## src/rtl/shift_sched_if.sv

```systemverilog
// ---------------------------------------------------------------------------
// shift_sched_if
// Purpose : bundles the two requester channels and the shift-register control
//           outputs of shift_sched into a single port.
// Signals :
//   req_a / req_b   requester transfer request, held until its grant is seen
//   din_a / din_b   requester parallel data (8 bit), stable while req is high
//   dir_a / dir_b   requester shift direction, 0 = right, 1 = left
//   gnt_a / gnt_b   one-cycle grant pulse to the accepted requester
//   sel             shift-register mode: 00 hold, 01 right, 10 left, 11 load
//   dout            parallel load data, valid while sel = 11
//   busy            high from LOAD through DONE inclusive
//   done            one-cycle transfer-complete pulse
// Modports: master = requester / shift-register side, slave = scheduler.
// ---------------------------------------------------------------------------
interface shift_sched_if;
  localparam int unsigned DW = 8;

  logic          req_a;
  logic [DW-1:0] din_a;
  logic          dir_a;
  logic          req_b;
  logic [DW-1:0] din_b;
  logic          dir_b;

  logic          gnt_a;
  logic          gnt_b;
  logic [1:0]    sel;
  logic [DW-1:0] dout;
  logic          busy;
  logic          done;

  modport master (
    output req_a, din_a, dir_a,
    output req_b, din_b, dir_b,
    input  gnt_a, gnt_b, sel, dout, busy, done
  );

  modport slave (
    input  req_a, din_a, dir_a,
    input  req_b, din_b, dir_b,
    output gnt_a, gnt_b, sel, dout, busy, done
  );
endinterface

```

## src/rtl/shift_sched.sv

```systemverilog
// ---------------------------------------------------------------------------
// shift_sched
// Purpose : arbitrates between two requesters and sequences an external shift
//           register through one parallel load followed by SHIFT_LEN shifts.
//           Flow per transfer: IDLE -> LOAD -> SHIFT x SHIFT_LEN -> DONE -> IDLE.
// Ports   :
//   clk_i   system clock, all state changes on the rising edge
//   rst_i   synchronous active-high reset; aborts any transfer, no done pulse
//   bus     shift_sched_if.slave (requests in, grant/sel/dout/busy/done out)
// Params  : SHIFT_LEN  shift cycles per transfer, legal range 0..8
// Config  : SHIFT_SCHED_FIXED_PRIORITY_EN  when defined, A always wins
//           simultaneous requests and the round-robin pointer is removed;
//           when undefined, round-robin arbitration is used.
// All outputs are registered.
// ---------------------------------------------------------------------------
module shift_sched #(
  parameter int unsigned SHIFT_LEN = 8
) (
  input  logic          clk_i,
  input  logic          rst_i,
  shift_sched_if.slave  bus
);

  localparam int unsigned DW = 8;
  localparam int unsigned CW = 4;

  localparam logic [CW-1:0] LEN_C = CW'(SHIFT_LEN);

  localparam logic [1:0] SEL_HOLD  = 2'b00;
  localparam logic [1:0] SEL_RIGHT = 2'b01;
  localparam logic [1:0] SEL_LEFT  = 2'b10;
  localparam logic [1:0] SEL_LOAD  = 2'b11;

  typedef enum logic [1:0] {
    S_IDLE  = 2'd0,
    S_LOAD  = 2'd1,
    S_SHIFT = 2'd2,
    S_DONE  = 2'd3
  } state_e;

  state_e        state_q, state_d;
  logic [CW-1:0] cnt_q,   cnt_d;
  logic [DW-1:0] dout_q,  dout_d;
  logic          dir_q,   dir_d;
  logic [1:0]    sel_q,   sel_d;
  logic          gnt_a_q, gnt_a_d;
  logic          gnt_b_q, gnt_b_d;
  logic          busy_q,  busy_d;
  logic          done_q,  done_d;

  logic          any_req_c;
  logic          win_b_c;

  assign any_req_c = bus.req_a | bus.req_b;

  // Arbitration: decide whether B wins the current IDLE sample.
`ifdef SHIFT_SCHED_FIXED_PRIORITY_EN
  // B is only accepted when A is not asking.
  assign win_b_c = ~bus.req_a;
`else
  logic last_b_q, last_b_d;

  // B wins when alone, or when both ask and A was the last one served.
  assign win_b_c = bus.req_b & (~bus.req_a | ~last_b_q);
`endif

  // Next-state and next-output logic; outputs are computed for the state
  // being entered so that every output comes straight from a flop.
  always_comb begin
    state_d = state_q;
    cnt_d   = cnt_q;
    dout_d  = dout_q;
    dir_d   = dir_q;
    sel_d   = sel_q;
    gnt_a_d = 1'b0;
    gnt_b_d = 1'b0;
    busy_d  = busy_q;
    done_d  = 1'b0;
`ifndef SHIFT_SCHED_FIXED_PRIORITY_EN
    last_b_d = last_b_q;
`endif

    unique case (state_q)
      S_IDLE: begin
        sel_d  = SEL_HOLD;
        busy_d = 1'b0;
        if (any_req_c) begin
          state_d = S_LOAD;
          sel_d   = SEL_LOAD;
          busy_d  = 1'b1;
          dout_d  = win_b_c ? bus.din_b : bus.din_a;
          dir_d   = win_b_c ? bus.dir_b : bus.dir_a;
          gnt_a_d = ~win_b_c;
          gnt_b_d = win_b_c;
          cnt_d   = LEN_C;
`ifndef SHIFT_SCHED_FIXED_PRIORITY_EN
          // Pointer moves together with the grant, i.e. as LOAD is entered.
          last_b_d = win_b_c;
`endif
        end
      end

      S_LOAD: begin
        busy_d = 1'b1;
        if (LEN_C != CW'(0)) begin
          state_d = S_SHIFT;
          sel_d   = dir_q ? SEL_LEFT : SEL_RIGHT;
        end else begin
          state_d = S_DONE;
          sel_d   = SEL_HOLD;
          done_d  = 1'b1;
        end
      end

      S_SHIFT: begin
        busy_d = 1'b1;
        cnt_d  = cnt_q - CW'(1);
        // Counter holds the shifts still to run including the current one.
        if (cnt_q <= CW'(1)) begin
          cnt_d   = '0;
          state_d = S_DONE;
          sel_d   = SEL_HOLD;
          done_d  = 1'b1;
        end
      end

      S_DONE: begin
        state_d = S_IDLE;
        sel_d   = SEL_HOLD;
        busy_d  = 1'b0;
      end

      default: begin
        state_d = S_IDLE;
        sel_d   = SEL_HOLD;
        busy_d  = 1'b0;
      end
    endcase
  end

  // State and output registers with synchronous reset.
  always_ff @(posedge clk_i) begin
    if (rst_i) begin
      state_q <= S_IDLE;
      cnt_q   <= '0;
      dout_q  <= '0;
      dir_q   <= 1'b0;
      sel_q   <= SEL_HOLD;
      gnt_a_q <= 1'b0;
      gnt_b_q <= 1'b0;
      busy_q  <= 1'b0;
      done_q  <= 1'b0;
`ifndef SHIFT_SCHED_FIXED_PRIORITY_EN
      // Pointing at B makes A win the first contention.
      last_b_q <= 1'b1;
`endif
    end else begin
      state_q <= state_d;
      cnt_q   <= cnt_d;
      dout_q  <= dout_d;
      dir_q   <= dir_d;
      sel_q   <= sel_d;
      gnt_a_q <= gnt_a_d;
      gnt_b_q <= gnt_b_d;
      busy_q  <= busy_d;
      done_q  <= done_d;
`ifndef SHIFT_SCHED_FIXED_PRIORITY_EN
      last_b_q <= last_b_d;
`endif
    end
  end

  assign bus.gnt_a = gnt_a_q;
  assign bus.gnt_b = gnt_b_q;
  assign bus.sel   = sel_q;
  assign bus.dout  = dout_q;
  assign bus.busy  = busy_q;
  assign bus.done  = done_q;

endmodule

```

## src/flat_wrapper.sv

```systemverilog
// flat-port wrapper written by rule: the top's interface ports become plain ports
module shift_sched_flat 
#(
  parameter int unsigned SHIFT_LEN = 8
)
  (clk_i, rst_i, bus_req_a, bus_din_a, bus_dir_a, bus_req_b, bus_din_b, bus_dir_b, bus_gnt_a, bus_gnt_b, bus_sel, bus_dout, bus_busy, bus_done);
  shift_sched_if bus_i ();
  input  logic clk_i;
  input  logic rst_i;
  input wire logic [$bits(bus_i.req_a)-1:0] bus_req_a;
  input wire logic [$bits(bus_i.din_a)-1:0] bus_din_a;
  input wire logic [$bits(bus_i.dir_a)-1:0] bus_dir_a;
  input wire logic [$bits(bus_i.req_b)-1:0] bus_req_b;
  input wire logic [$bits(bus_i.din_b)-1:0] bus_din_b;
  input wire logic [$bits(bus_i.dir_b)-1:0] bus_dir_b;
  output wire logic [$bits(bus_i.gnt_a)-1:0] bus_gnt_a;
  output wire logic [$bits(bus_i.gnt_b)-1:0] bus_gnt_b;
  output wire logic [$bits(bus_i.sel)-1:0] bus_sel;
  output wire logic [$bits(bus_i.dout)-1:0] bus_dout;
  output wire logic [$bits(bus_i.busy)-1:0] bus_busy;
  output wire logic [$bits(bus_i.done)-1:0] bus_done;
  assign bus_i.req_a = bus_req_a;
  assign bus_i.din_a = bus_din_a;
  assign bus_i.dir_a = bus_dir_a;
  assign bus_i.req_b = bus_req_b;
  assign bus_i.din_b = bus_din_b;
  assign bus_i.dir_b = bus_dir_b;
  assign bus_gnt_a = bus_i.gnt_a;
  assign bus_gnt_b = bus_i.gnt_b;
  assign bus_sel = bus_i.sel;
  assign bus_dout = bus_i.dout;
  assign bus_busy = bus_i.busy;
  assign bus_done = bus_i.done;
  shift_sched #(.SHIFT_LEN(SHIFT_LEN)) u_core (.clk_i(clk_i), .rst_i(rst_i), .bus(bus_i));
endmodule
```

## config.mk

```make
export PLATFORM = asap7
export DESIGN_NAME = shift_sched_flat
export DESIGN_NICKNAME = d
export VERILOG_FILES = /design/src/rtl/shift_sched_if.sv /design/src/rtl/shift_sched.sv /design/src/flat_wrapper.sv
export SDC_FILE = /design/constraint.sdc
export NUM_CORES = 1
export LEC_CHECK = 0
export ABC_AREA = 1
export BUFFER_PORTS_ARGS = -buffer_cell BUFx2_ASAP7_75t_R
export CAP_MARGIN = 20
export CORE_AREA = 1.5 1.5 9 7.3
export CORNER = BC
export CTS_BUF_LIST = BUFx2_ASAP7_75t_R BUFx4_ASAP7_75t_R BUFx8_ASAP7_75t_R
export DETAILED_ROUTE_END_ITERATION = 10
export DIE_AREA = 0 0 10.5 8.8
export GPL_ROUTABILITY_DRIVEN = 1
export PLACE_DENSITY_LB_ADDON = 0.12
export SLEW_MARGIN = 20
export SYNTH_ARGS = -nofsm -noshare
export SYNTH_HDL_FRONTEND = slang
export SYNTH_SLANG_ARGS = --single-unit
```

## constraint.sdc

```tcl
# times in ps, capacitances in fF
create_clock -name clk_i -period 170 [get_ports clk_i]
set_clock_uncertainty 5 [all_clocks]
set_input_delay 17 -clock clk_i [delete_from_list [all_inputs] [get_ports clk_i]]
set_output_delay 17 -clock clk_i [all_outputs]
set_load 1 [all_outputs]
```

==> results of run 1 <==
## timing repair
| item | 4_1_cts | 5_1_grt |
|---|---|---|
| hold buffers | 12 | 0 |
| endpoints found under the hold margin | 12 | 0 |
| endpoints found under the setup margin | 0 | 0 |
## sequential cells by signal, indices dropped and copies added, names as in the netlist
name and count:
u_core.bus.dout 8, u_core.state_q 2, u_core.bus.gnt_b 1, u_core.last_b_q 1
u_core.cnt_q 4, u_core.bus.gnt_a 1, u_core.dir_q 1, u_core.bus.done 1
u_core.bus.sel 2, u_core.bus.busy 1
## critical path, stage by stage (launching register included)
cell,delay (ps)
DFFHQNx1,51
NAND2x2,14
NOR2x2,22
BUFx3,27
OAI21x1,10
AOI21x1,10
BUFx2,14
## through the flow
step / setup slack [ps] / hold WS (ps) / power (µW) / std cells / instance area [µm²]
CTS: 8.82 / 0.131 / 533 / 240 / 22.9
floorplan: 18.6 / 16.9 / 379 / 149 / 18.1
global placement: 20.9 / 29.9 / 416 / 224 / 21.7
detailed placement: 18.4 / 30.5 / 417 / 224 / 21.7
global route: 3.33 / 0.0420 / 546 / 240 / 22.9
finish: 8.39 / 0.248 / 528 / 240 / 22.9
## logic make-up (layout without fill, tap and decap cells)
kind of cell    after synthesis  in the layout  share of synthesized area (%)
buf+inv                      39             88                           12.2
simple gates                 55             55                           30.6
xor+xnor                      1              1                          0.884
flops                        22             22                           35.4
compound gates               32             32                           20.9
## placed cells by master (no fill, tap or decap), types with 2 or more instances in the layout
master     n
OA21x2     2
OAI21x1   13
INVx1     30
BUFx3      4
NAND3x1    6
DFFHQNx1  22
BUFx2     50
NAND2x1   18
AOI21x1   15
NOR2x1    26
## power by group through the flow
stage | Combinational (µW) | Clock [µW] | Sequential [µW]
2_1_floorplan | 134 | 0 | 245
3_3_place_gp | 170 | 0 | 246
3_5_place_dp | 172 | 0 | 246
4_1_cts | 180 | 115 | 238
5_1_grt | 187 | 120 | 239
6_report | 177 | 113 | 238
## worst max path at each step
stage | cells after the start | slack (ps) | to | start
floorplan | 5 | 19 | u_core.bus.dout[1] | u_core.state_q[0]
global placement | 5 | 21 | u_core.bus.dout[7] | u_core.state_q[1]
detailed placement | 5 | 18 | u_core.bus.dout[7] | u_core.state_q[1]
CTS | 6 | 9 | u_core.bus.dout[6] | u_core.state_q[1]
global route | 6 | 3 | u_core.bus.dout[1] | u_core.state_q[1]
finish | 6 | 8 | u_core.bus.dout[1] | u_core.state_q[1]
## cell type report
type | count | area (µm²) | area share (%)
Clock buffer | 4 | 0.394 | 1.72
Inverter | 32 | 1.46 | 6.36
Multi-Input combinational cell | 88 | 9.51 | 41.5
Sequential cell | 22 | 6.42 | 28.0
Tap cell | 42 | 1.22 | 5.34
Timing Repair Buffer | 52 | 3.92 | 17.1
## layer usage
metal | global-route usage [%] | up-vias | routed length [µm]
M7 | 0 | - | 0
M6 | 0 | 0 | 0
M5 | 2.52 | 0 | 24
M4 | 2.06 | 20 | 26
M3 | 7.95 | 56 | 137
M2 | 8.95 | 624 | 128
M1 | - | 547 | -
## synthesized netlist by cell type, drive strengths merged
cell type  count
AND2           1
AND3           1
AOI21         15
AOI211         1
BUF            7
DFFHQN        22
INV           32
NAND2         19
NAND3          6
NOR2          27
NOR3           1
OA21           2
OAI21         13
OAI22          1
XNOR2          1
==> results.cfg, run 1 <==
[run_status]
status = finished clean

[clock_network]
clk_pin_slew_ps = 29
worstSkewPairLatency_ps = 35
cts_setup_buffers = 0
cts_num_sinks = 22
root_buffer = BUFx2
cts_tree = done
post_cts_resized = 0
clockBufferDepth = 2
numCtsBuffers = 3
htree_levels = 1

[sta]
slew_headroom_pct = 79.3
tightest_slew_ps = 66.1
rsz0062_at_grt = false
drv_slew = 0
period_minus_slack_ps = 162
max_clock_freq_ghz = 6.19
setup_viol = 0
setup-tns-final_ps = 0
finalHoldViolCount = 0
period_share_pct = 95.1

[die]
rows = 21
coreArea_um2 = 42.3
io_pins = 36
start_util_pct = 42.9
die_x_um = 10.5
die_h_um = 8.80
die_area_um2 = 92.4

[worst_hold_path]
hp-start = bus_din_b[7]
min_path_cells = 5
whs_endpoint = u_core.bus.dout[7]
hp-class = primary input to register

[global_route]
grtUsageTotal_pct = 4.35
grt_start_max_net_pins = 21
grt_pass1_wl_um = 524
grt_overflow_total = 0
grt_pass1_vias = 1282

[cells_and_area]
nFillCells = 231
antenna_cells = 0
area_growth_pct = 26.4
final_util_pct = 54.2
final_layout_size_suffix_gt1_share_pct = 32.8
nets = 221

[route]
avgRoutedWirePerCell_um = 1.32
vias_per_cell = 5.20
drc = 0
postRouteAntennaNets = 0
vias = 1247
drtPass1Iterations = 2
routed_wl_um = 317
drtIter0Drc = 24

[pwr]
p_per_area_mw_per_mm2 = 23100
power.internal_uw = 348
seq_power_share_pct = 45.1
p_clk_share_pct = 21.4
swShare_pct = 34.1
irDropWorstVdd_mv = 7.43
switchingPower_uw = 180
comb_power_share_pct = 33.5
p_leak_uw = 0.0122

[synth]
yosysWarnings = 1
ys_seq_area_share_pct = 35.4
syn-cell-area_um2 = 18.1
synth_top_area_cell = DFFHQNx1
syn_inst = 149
ys_types = 21
synth_fp_nets = 171
synth.avg_cell_area_um2 = 0.122
ys_top_cells_by_area = DFFHQNx1 35%, NOR2x1 13%, AOI21x1 9.6%, NAND2x1 8.7%, OAI21x1 8.4%
ys_ff_latch = 22
yosysTopAreaCellShare_pct = 35.4

[critical_path]
reg2reg_slack_ps = 8
crit_path_start_kind = register
crit_path_end_kind = register
timing.rr.start = u_core.state_q[1]
required_ps = 196
critPathKind = register to register
r2r-end = u_core.bus.dout[1]
crit_fanout = 8
worstPathArrival_ps = 188
ff2ff_path_depth = 6

[run]
cap_violations = 0

[placement]
place_hpwl_um = 262
io_buffers = 35
place_congestion = 0.484
Note: power is estimated with default switching activity, not from simulation.
==> run 2, diff against run 1 <==
--- a/config.mk
+++ b/config.mk
@@ -8,11 +8,11 @@
 export ABC_AREA = 1
 export BUFFER_PORTS_ARGS = -buffer_cell BUFx2_ASAP7_75t_R
 export CAP_MARGIN = 20
-export CORE_AREA = 1.5 1.5 9 7.3
+export CORE_AREA = 1.5 1.5 8 8.2
 export CORNER = BC
 export CTS_BUF_LIST = BUFx2_ASAP7_75t_R BUFx4_ASAP7_75t_R BUFx8_ASAP7_75t_R
 export DETAILED_ROUTE_END_ITERATION = 10
-export DIE_AREA = 0 0 10.5 8.8
+export DIE_AREA = 0 0 9.5 9.7
 export GPL_ROUTABILITY_DRIVEN = 1
 export PLACE_DENSITY_LB_ADDON = 0.12
 export SLEW_MARGIN = 20
==> results.cfg, run 2 (same netlist as run 1, synthesis figures left out) <==
[run_status]
status = finished clean

[clock_network]
cts_setup_buffers = 0
numCtsBuffers = 3
cts_num_sinks = 22
cts_tree = done
clockBufferDepth = 2
clk_pin_slew_ps = 30
htree_levels = 1
root_buffer = BUFx2
worstSkewPairLatency_ps = 36

[route]
drc = 0
drtIter0Drc = 13
wl_m2_um = 128
drtPass1Iterations = 2
routed_wl_um = 320
wl_m3_um = 151
postRouteAntennaNets = 0
avgRoutedWirePerCell_um = 1.30
vias = 1271
vias_per_cell = 5.15
wl_m4_um = 23

[critical_path]
path_cells = NAND2x2, NOR2x2, INVx4, NOR2x1, AOI21x1, BUFx2
crit_slowest_cell = DFFHQNx1
worst-path-buf-inv = 2
crit_path_end_kind = register
crit_path_start_kind = register
cp_top_family = simple AND/OR/NAND/NOR gates
crit_fanout = 9
required_ps = 194
critPathKind = register to register
slowest_delay_ps = 50
worstPathArrival_ps = 183

[sta]
setup_viol = 0
max_clock_freq_ghz = 6.31
period_share_pct = 93.3
slew_headroom_pct = 80.1
tightest_slew_ps = 63.6
finalHoldViolCount = 0
period_minus_slack_ps = 159
drv_slew = 0
rsz0062_at_grt = false
setup-tns-final_ps = 0

[placement]
place_hpwl_um = 263
io_buffers = 35
place_area_um2 = 21.9
place_congestion = 0.511
placed_cells = 230

[die]
die_area_um2 = 92.2
coreArea_um2 = 42.0
die_x_um = 9.50
rows = 24
start_util_pct = 43.2
die_h_um = 9.70
io_pins = 36

[pwr]
p_per_area_mw_per_mm2 = 22000
p_leak_uw = 0.0123
irDropWorstVdd_mv = 4.12

[cells_and_area]
final_layout_size_suffix_gt1_share_pct = 33.2
nFillCells = 238
final_cells = 247
antenna_cells = 0
layout_common_cells = 51 x BUFx2, 30 x INVx1, 26 x NOR2x1
area_growth_pct = 27.5
nets = 222
final_common_cell = BUFx2
largest_reg_flops = 8
final_area_um2 = 23.1

[worst_hold_path]
hp-class = primary input to register

[global_route]
grt_overflow_total = 0
grtUsageTotal_pct = 4.56
grt_pass1_vias = 1316
grt_pass1_wl_um = 540
grt_start_max_net_pins = 21

[run]
cap_violations = 0
[run 2: cell count changes in the layout (fill, tap and decap cells not counted), sizes merged]
cell  delta
INV      +1
[run 2: through the flow]
step / total power [µW] / util, % / worst slack [ps] / hold slack, ps
floorplan: 379 / - / 18.6 / 16.9
global placement: 417 / 52.1 / 22.9 / 30.1
detailed placement: 419 / 52.1 / 18.8 / 30.5
CTS: 515 / 55.1 / 12.0 / 0.0870
global route: 530 / 55.1 / 2.51 / 0.437
finish: 510 / 55.1 / 11.4 / 0.161
[run 2: path summary, 6_finish.rpt]
path	startpoint	endpoint	slack [ps]	cells after the start
max reg2reg	u_core.state_q[1]	u_core.bus.dout[0]	11	6
max	u_core.state_q[1]	u_core.bus.dout[0]	11	6
min reg2reg	u_core.dir_q	u_core.bus.sel[0]	40	2
min	bus_din_b[3]	u_core.bus.dout[3]	0.2	5
[run 2: area by class of cell]
type	count	area (µm²)	share of cell area [%]
sequential	22	6.42	27.7
clock buffer	3	0.219	0.946
tap	48	1.40	6.05
multi-input combinational	88	9.51	41.1
timing repair buffer	53	4.05	17.5
inverter	32	1.46	6.31
clock inverter	1	0.0729	0.315
[run 2: what timing repair did]
action	in CTS	in global routing
endpoints found under the setup margin	0	0
endpoints found under the hold margin	13	0
hold buffers	13	0
gates resized for setup	0	0
[run 2: report_power, final]
part / internal, µW / switching (µW)
combinational: 74.1 / 105
clock: 27.6 / 64.4
sequential: 226 / 12.1
[run 2: per-layer routing]
metal | global-route usage [%] | vias up | part of all wire, %
M7 | 0 | - | 0
M6 | 0 | 0 | 0
M5 | 1.91 | 0 | 5.0
M4 | 2.06 | 21 | 7.2
M3 | 8.98 | 53 | 47
M2 | 9.27 | 648 | 40
M1 | - | 549 | -
[run 2: worst register-to-register path, stage delays in order (launching register included)]
cell	delay, ps
DFFHQNx1	50
NAND2x2	19
NOR2x2	21
INVx4	19
NOR2x1	13
AOI21x1	9
BUFx2	14
